**src/rtl/mdio_slave_c22_c45_ovs.sv**
```systemverilog
`timescale 1ns/1ps
`default_nettype none
// +--------------------------------------------------------------------------+
// | mdio_slave_c22_c45_ovs                                                   |
// | Oversampled MDIO slave (clause 22 / clause 45) on the clk_25m domain.    |
// | Revision: 1.0                                                            |
// +--------------------------------------------------------------------------+
module mdio_slave_c22_c45_ovs #(
  parameter int PRE_MIN     = 32,
  parameter int SYNC_STAGES = 2,
  parameter int C45_EN      = 1
) (
  input  logic        clk_25m,
  input  logic        rst_n,
  input  logic        mdc,
  input  logic        mdio_in,
  output logic        mdio_out,
  output logic        mdio_oe,
  input  logic        enable,
  input  logic        opendrain_mode,
  input  logic [4:0]  legal_phy_addr,
  input  logic [4:0]  legal_phy_addr_mask,
  input  logic [4:0]  broadcast_addr,
  input  logic        broadcast_mode,
  output logic        req_valid,
  output logic        req_c45,
  output logic [1:0]  req_op,
  output logic [4:0]  req_prtad,
  output logic [4:0]  req_regad,
  output logic [15:0] req_wdata,
  input  logic        resp_valid,
  input  logic [15:0] resp_rdata,
  output logic        frame_err
);

  localparam logic [6:0] c_PRE_MIN = 7'(PRE_MIN);

  typedef enum logic [3:0] {
    S_IDLE, S_ST, S_OP, S_PHY, S_REG, S_TA, S_WDATA, S_RDATA, S_SKIP
  } state_t;

  logic [SYNC_STAGES-1:0] r_mdc_sync, r_mdio_sync;
  logic                   r_mdc_d;
  logic                   w_mdc_rise, w_mdio;

  state_t      r_state, w_state_nx;
  logic [4:0]  r_bit_cnt, w_bit_cnt_nx;
  logic [5:0]  r_pre_cnt, w_pre_cnt_nx;
  logic        r_c45, w_c45_nx;
  logic [1:0]  r_op, w_op_nx;
  logic [4:0]  r_prtad_sh, w_prtad_nx;
  logic [4:0]  r_regad_sh, w_regad_nx;
  logic [15:0] r_data_sh, w_data_nx;
  logic        r_ta1, w_ta1_nx;
  logic        r_rd, w_rd_nx;
  logic        r_resp_seen, w_resp_seen_nx;
  logic        r_oe_int, w_oe_int_nx;
  logic        r_mdio_out, w_out_nx;
  logic        r_mdio_oe;
  logic        r_req_valid, w_req_valid_nx;
  logic        r_frame_err, w_frame_err_nx;
  logic        r_req_c45, w_req_c45_nx;
  logic [1:0]  r_req_op, w_req_op_nx;
  logic [4:0]  r_req_prtad, w_req_prtad_nx;
  logic [4:0]  r_req_regad, w_req_regad_nx;
  logic [15:0] r_req_wdata, w_req_wdata_nx;

  logic        w_pre_ok, w_own_hit, w_bcast_hit, w_is_read, w_is_write, w_resp_ok;
  logic [15:0] w_rd_word;

  always_ff @(posedge clk_25m or negedge rst_n) begin
    if (!rst_n) begin
      r_mdc_sync  <= '0;
      r_mdio_sync <= '0;
      r_mdc_d     <= 1'b0;
    end else begin
      r_mdc_sync  <= {r_mdc_sync[SYNC_STAGES-2:0], mdc};
      r_mdio_sync <= {r_mdio_sync[SYNC_STAGES-2:0], mdio_in};
      r_mdc_d     <= r_mdc_sync[SYNC_STAGES-1];
    end
  end

  assign w_mdc_rise = r_mdc_sync[SYNC_STAGES-1] & ~r_mdc_d;
  assign w_mdio     = r_mdio_sync[SYNC_STAGES-1];

  // pre_cnt >= PRE_MIN written so it never degenerates to a constant compare
  assign w_pre_ok    = ({1'b0, r_pre_cnt} + 7'd1) > c_PRE_MIN;
  assign w_own_hit   = ((r_prtad_sh ^ legal_phy_addr) & legal_phy_addr_mask) == 5'd0;
  assign w_bcast_hit = broadcast_mode && (r_prtad_sh == broadcast_addr);
  assign w_is_read   = r_c45 ? r_op[1]  : (r_op == 2'b10);
  assign w_is_write  = r_c45 ? ~r_op[1] : (r_op == 2'b01);
  assign w_resp_ok   = r_resp_seen | resp_valid;
  assign w_rd_word   = w_resp_ok ? resp_rdata : 16'hFFFF;

  always_comb begin
    w_state_nx      = r_state;
    w_bit_cnt_nx    = r_bit_cnt;
    w_pre_cnt_nx    = r_pre_cnt;
    w_c45_nx        = r_c45;
    w_op_nx         = r_op;
    w_prtad_nx      = r_prtad_sh;
    w_regad_nx      = r_regad_sh;
    w_data_nx       = r_data_sh;
    w_ta1_nx        = r_ta1;
    w_rd_nx         = r_rd;
    w_resp_seen_nx  = r_resp_seen | resp_valid;
    w_oe_int_nx     = r_oe_int;
    w_out_nx        = r_mdio_out;
    w_req_valid_nx  = 1'b0;
    w_frame_err_nx  = 1'b0;
    w_req_c45_nx    = r_req_c45;
    w_req_op_nx     = r_req_op;
    w_req_prtad_nx  = r_req_prtad;
    w_req_regad_nx  = r_req_regad;
    w_req_wdata_nx  = r_req_wdata;

    if (!enable) begin
      w_state_nx   = S_IDLE;
      w_pre_cnt_nx = 6'd0;
      w_bit_cnt_nx = 5'd0;
      w_oe_int_nx  = 1'b0;
      w_out_nx     = 1'b1;
    end else if (w_mdc_rise) begin
      // bit counter holds the frame index (0..31) of the bit being sampled
      w_bit_cnt_nx = r_bit_cnt + 5'd1;
      case (r_state)
        S_IDLE: begin
          w_bit_cnt_nx = 5'd0;
          if (w_mdio) begin
            if (r_pre_cnt < 6'd32) w_pre_cnt_nx = r_pre_cnt + 6'd1;
          end else begin
            w_pre_cnt_nx = 6'd0;
            if (w_pre_ok) begin
              w_state_nx   = S_ST;
              w_bit_cnt_nx = 5'd1;
            end
          end
        end
        S_ST: begin
          if (w_mdio) begin
            w_c45_nx   = 1'b0;
            w_state_nx = S_OP;
          end else if (C45_EN != 0) begin
            w_c45_nx   = 1'b1;
            w_state_nx = S_OP;
          end else begin
            w_state_nx = S_SKIP;
          end
        end
        S_OP: begin
          w_op_nx = {r_op[0], w_mdio};
          if (r_bit_cnt == 5'd3) w_state_nx = S_PHY;
        end
        S_PHY: begin
          w_prtad_nx = {r_prtad_sh[3:0], w_mdio};
          if (r_bit_cnt == 5'd8) w_state_nx = S_REG;
        end
        S_REG: begin
          w_regad_nx = {r_regad_sh[3:0], w_mdio};
          if (r_bit_cnt == 5'd13) begin
            w_rd_nx = 1'b0;
            if (w_is_read && w_own_hit && !w_bcast_hit) begin
              w_rd_nx        = 1'b1;
              w_resp_seen_nx = 1'b0;
              w_req_valid_nx = 1'b1;
              w_req_c45_nx   = r_c45;
              w_req_op_nx    = r_op;
              w_req_prtad_nx = r_prtad_sh;
              w_req_regad_nx = w_regad_nx;
              w_req_wdata_nx = 16'h0000;
              w_state_nx     = S_TA;
            end else if (w_is_write && (w_own_hit || w_bcast_hit)) begin
              w_state_nx = S_TA;
            end else begin
              w_state_nx = S_SKIP;
            end
          end
        end
        S_TA: begin
          if (r_bit_cnt == 5'd14) begin
            if (r_rd) begin
              w_oe_int_nx = 1'b1;
              w_out_nx    = 1'b0;
            end else begin
              w_ta1_nx = w_mdio;
            end
          end else if (r_rd) begin
            w_frame_err_nx = ~w_resp_ok;
            w_out_nx       = w_rd_word[15];
            w_data_nx      = {w_rd_word[14:0], 1'b0};
            w_state_nx     = S_RDATA;
          end else if ({r_ta1, w_mdio} == 2'b10) begin
            w_state_nx = S_WDATA;
          end else begin
            w_frame_err_nx = 1'b1;
            w_state_nx     = S_SKIP;
          end
        end
        S_WDATA: begin
          w_data_nx = {r_data_sh[14:0], w_mdio};
          if (r_bit_cnt == 5'd31) begin
            w_req_valid_nx = 1'b1;
            w_req_c45_nx   = r_c45;
            w_req_op_nx    = r_op;
            w_req_prtad_nx = r_prtad_sh;
            w_req_regad_nx = r_regad_sh;
            w_req_wdata_nx = w_data_nx;
            w_state_nx     = S_IDLE;
          end
        end
        S_RDATA: begin
          if (r_bit_cnt == 5'd31) begin
            w_oe_int_nx = 1'b0;
            w_out_nx    = 1'b1;
            w_state_nx  = S_IDLE;
          end else begin
            w_out_nx  = r_data_sh[15];
            w_data_nx = {r_data_sh[14:0], 1'b0};
          end
        end
        S_SKIP: begin
          if (r_bit_cnt == 5'd31) w_state_nx = S_IDLE;
        end
        default: w_state_nx = S_IDLE;
      endcase
    end
  end

  always_ff @(posedge clk_25m or negedge rst_n) begin
    if (!rst_n) begin
      r_state     <= S_IDLE;
      r_bit_cnt   <= 5'd0;
      r_pre_cnt   <= 6'd0;
      r_c45       <= 1'b0;
      r_op        <= 2'd0;
      r_prtad_sh  <= 5'd0;
      r_regad_sh  <= 5'd0;
      r_data_sh   <= 16'd0;
      r_ta1       <= 1'b0;
      r_rd        <= 1'b0;
      r_resp_seen <= 1'b0;
      r_oe_int    <= 1'b0;
      r_mdio_out  <= 1'b1;
      r_mdio_oe   <= 1'b0;
      r_req_valid <= 1'b0;
      r_frame_err <= 1'b0;
      r_req_c45   <= 1'b0;
      r_req_op    <= 2'd0;
      r_req_prtad <= 5'd0;
      r_req_regad <= 5'd0;
      r_req_wdata <= 16'd0;
    end else begin
      r_state     <= w_state_nx;
      r_bit_cnt   <= w_bit_cnt_nx;
      r_pre_cnt   <= w_pre_cnt_nx;
      r_c45       <= w_c45_nx;
      r_op        <= w_op_nx;
      r_prtad_sh  <= w_prtad_nx;
      r_regad_sh  <= w_regad_nx;
      r_data_sh   <= w_data_nx;
      r_ta1       <= w_ta1_nx;
      r_rd        <= w_rd_nx;
      r_resp_seen <= w_resp_seen_nx;
      r_oe_int    <= w_oe_int_nx;
      r_mdio_out  <= w_out_nx;
      // enable is registered from the next values so the pin never glitches
      r_mdio_oe   <= w_oe_int_nx & (~opendrain_mode | ~w_out_nx);
      r_req_valid <= w_req_valid_nx;
      r_frame_err <= w_frame_err_nx;
      r_req_c45   <= w_req_c45_nx;
      r_req_op    <= w_req_op_nx;
      r_req_prtad <= w_req_prtad_nx;
      r_req_regad <= w_req_regad_nx;
      r_req_wdata <= w_req_wdata_nx;
    end
  end

  assign mdio_out  = r_mdio_out;
  assign mdio_oe   = r_mdio_oe;
  assign req_valid = r_req_valid;
  assign frame_err = r_frame_err;
  assign req_c45   = r_req_c45;
  assign req_op    = r_req_op;
  assign req_prtad = r_req_prtad;
  assign req_regad = r_req_regad;
  assign req_wdata = r_req_wdata;

endmodule
`default_nettype wire

```
**config.mk**
```make
export PLATFORM = asap7
export DESIGN_NAME = mdio_slave_c22_c45_ovs
export DESIGN_NICKNAME = d
export VERILOG_FILES = /design/src/rtl/mdio_slave_c22_c45_ovs.sv
export SDC_FILE = /design/constraint.sdc
export NUM_CORES = 1
export LEC_CHECK = 0
export BUFFER_PORTS_ARGS = -buffer_cell BUFx2_ASAP7_75t_R
export CAP_MARGIN = 20
export CORE_AREA = 1 1 15.2 15.4
export CORNER = BC
export DETAILED_ROUTE_END_ITERATION = 12
export DIE_AREA = 0 0 16.2 16.4
export PLACE_DENSITY = 0.53
export SETUP_SLACK_MARGIN = 20.0
export SLEW_MARGIN = 40
export SYNTH_ARGS = -nofsm -noshare
export SYNTH_HDL_FRONTEND = slang
export SYNTH_SLANG_ARGS = --single-unit
```
**constraint.sdc**
```tcl
# times in ps, capacitances in fF
create_clock -name clk_25m -period 270 [get_ports clk_25m]
set_input_delay 54 -clock clk_25m [delete_from_list [all_inputs] [get_ports clk_25m]]
set_output_delay 54 -clock clk_25m [all_outputs]
set_load 0.5 [all_outputs]
```
==> impl_metrics.py <==
metrics = {
    "sta": {
        "fmax_mhz": 4070,
        "relSlewSlack_pct": 52.6,
        "setup_viol": 0,
        "drv_slew": 0,
        "worst_slew_pin_slew_ps": 152,
        "period_needed_ps": 246,
        "rsz0062_at_grt": "no",
        "hold_violations": 0,
        "fin_tns_setup_ps": 0,
        "worst_slack_ps": 24.3,
        "skew_ps": 3.08,
        "post-route-period-util_pct": 91.0,
    },
    "routing": {
        "wire_per_inst_um": 1.89,
        "dr.pass1.iters": 4,
        "route.m4.wl_um": 108,
        "vias_per_cell": 6.45,
        "drcViolationCount": 0,
        "dr_wl_m3_um": 722,
        "final_antenna_net_count": 0,
        "vias": 5006,
        "wl_um": 1470,
        "drt_iter0_drc": 119,
        "wl_m2_um": 583,
    },
    "worst_hold_path": {
        "min_from": "opendrain_mode",
        "hp-class": "primary input to flop",
    },
    "pwr": {
        "combPwrFrac_pct": 14.3,
        "swShare_pct": 29.8,
        "power_density_nw_per_um2": 9930,
        "power_w": 0.000838,
        "vdd_drop_max_uv": 3550,
        "seq_power_share_pct": 49.2,
        "p_clk_share_pct": 36.6,
        "p_leak_nw": 47.7,
        "internal-power_w": 0.000588,
        "power_switching_w": 0.000250,
    },
    "floorplanning": {
        "core_um2": 202,
        "io_pins": 72,
        "fp.dieH_um": 16.4,
        "die_w_um": 16.2,
        "core.rowCount": 53,
        "die_area_um2": 266,
        "start_util_pct": 34.3,
    },
    "clock_network": {
        "htree_levels": 3,
        "post_cts_resize_count": 0,
        "cts_tree": "built",
        "clock_latency_ps": 49,
        "cts_buffers": 9,
        "root_buffer": "BUFx4",
        "cts.reportedPaths.clkPinSlew_ps": 19,
        "cts_buffer_depth": 2,
        "clock-sinks": 86,
    },
    "logic_synthesis": {
        "synthCells": 484,
        "yosysUniqueCellTypes": 44,
        "synth_compound_area_share_pct": 20.1,
        "yosysTopAreaCell": "DFFASRHQNx1",
        "postSynthAreaPerCell_um2": 0.144,
        "synth_seq_area_share_pct": 46.9,
        "ys_seq_elements": 86,
        "netlist_area_um2": 69.5,
        "synth_comb_area_leader": "simple AND/OR/NAND/NOR gates",
        "yosysWarningCount": 1,
        "yosys.area_share.simple_pct": 22.0,
        "synth_top_area_share_pct": 46.9,
        "synthAdderAreaFrac_pct": 0,
        "synthTopCellsByArea": "DFFASRHQNx1 47%, INVx1 4.6%, OA21x2 4.4%",
        "synth-xor-area-share_pct": 2.56,
    },
    "critical_path": {
        "crit_arrival_ps": 281,
        "cp_data_required_time_ps": 305,
        "end_kind": "flop",
        "reg2reg_from": "r_state[3]$_DFFE_PN0P_",
        "cp_cell_sequence": "AND3x1, NAND2x1, OA33x2, BUFx6f, AND2x2, AOI21x1",
        "crit_fanout": 29,
        "critical_path.top_delay_family": "simple AND/OR/NAND/NOR gates",
        "critPathBufInv": 1,
        "max_stage_delay_ps": 64,
        "critPathKind": "flop to flop",
        "startpoint": "r_state[3]$_DFFE_PN0P_",
        "cp_slowest_cell": "DFFASRHQNx1",
        "startpoint_type": "flop",
    },
    "run_status": {
        "status": "complete, no violations",
    },
    "global_route": {
        "grt_pass1_vias": 4759,
        "grt_usage_pct": 6.88,
        "overflow": 0,
        "grt_start_max_net_pins": 41,
        "grt_pass1_wl_um": 2330,
    },
    "layout": {
        "layout.nets": 704,
        "fin_cells": 776,
        "drive_gt1_share_pct": 32.8,
        "antenna_cells": 0,
        "final_cell_mix": "86 x DFFASRHQNx1, 86 x TIEHIx1, 74 x BUFx2, 73 x INVx1, 34 x BUFx3",
        "area_growth_pct": 21.4,
        "final_area_um2": 84.4,
    },
    "place": {
        "placed_area_um2": 81.6,
        "place_worst_setup_slack_ps": 21.7,
        "hpwl_um": 1100,
        "placed_cells": 748,
        "gp_congestion": 0.566,
        "portBuffers": 71,
    },
    "run": {
        "drv_cap": 0,
    },
}
## power groups by stage
stage               logic (W)  registers [W]  clock network (W)
floorplan           0.0000777       0.000421                  0
global placement     0.000117       0.000424                  0
detailed placement   0.000118       0.000424                  0
CTS                  0.000119       0.000412           0.000313
global route         0.000127       0.000413           0.000326
finish               0.000120       0.000412           0.000306
## state kept, by name, indices dropped and copies added (netlist names), 2 cells and up
name,count
req_wdata,16
r_mdc_sync,2
r_mdio_sync,2
r_op,2
req_prtad,5
r_bit_cnt,5
req_regad,5
r_state,4
r_pre_cnt,6
r_data_sh,16
r_regad_sh,5
r_prtad_sh,5
req_op,2
## synth_stat cells (all sizes together)
cell type and count:
OA33 1, TIEHI 1, INV 74, XNOR2 6
AND2 21, AO222 1, OR4 8, OA21 30
AO211 1, NAND2 24, OR2 6, AO32 4
NAND3 1, XOR2 5, NOR2 19, AO21 36
OAI21 23, AND5 3, OA221 1, AO22 1
AOI221 2, AO221 2, DFFASRHQN 86, OA211 1
AND4 12, AOI21 15, OR3 40, AO33 1
AND3 22, OR5 6, BUF 26, AOI211 5
## area by class of cell
type | count | area [µm²]
clock buffers | 12 | 1.40
clock inverters | 4 | 0.350
fillers | 1090 | 118
inverters | 74 | 3.25
multi-input cells | 297 | 31.0
flip-flops and latches | 86 | 32.6
well taps | 106 | 3.09
tie cells | 86 | 3.76
repair buffers | 111 | 8.88
## cell families (layout without fill, tap and decap cells)
kind of cell              after synthesis  after routing
other                                   1             86
buffers and inverters                 100            201
and+or+nand+nor                       162            162
xor gates and xnor gates               11             11
DFF                                    86             86
AOI/OAI and AO/OA                     124            124
## routing by layer
metal / up-vias / track usage (%) / share of wire (%)
M2: 2778 / 15.7 / 40
M5: 0 / 1.97 / 3.7
M6: 0 / 0 / 0
M7: - / 0 / 0
M1: 1917 / - / -
M3: 251 / 13.6 / 49
M4: 60 / 2.44 / 7.4
## stage by stage
step | hold WS [ps] | utilization [%]
2_1_floorplan | 28.2 | -
3_3_place_gp | 31.7 | 40.3
3_5_place_dp | 31.5 | 40.3
4_1_cts | 0.0971 | 41.2
5_1_grt | 6.74 | 41.7
6_report | 10.6 | 41.7
## repair_timing
item / CTS / global route
setup buffers: 0 / 10
endpoints found under the hold margin: 0 / 2
hold buffers: 0 / 2
endpoints found under the setup margin: 0 / 28
## worst paths after layout
check	slack [ps]	end	cells past startpoint
max	24	req_prtad[0]$_DFFE_PN0P_	6
min	11	mdio_oe$_DFF_PN0_	2
max reg2reg	24	req_prtad[0]$_DFFE_PN0P_	6
min reg2reg	31	r_mdio_sync[1]$_DFF_PN0_	1
max in group asynchronous	170	req_op[0]$_DFFE_PN0P_	2
min in group asynchronous	30	req_wdata[11]$_DFFE_PN0P_	1
No activity file was read; power rests on OpenSTA's default activity.
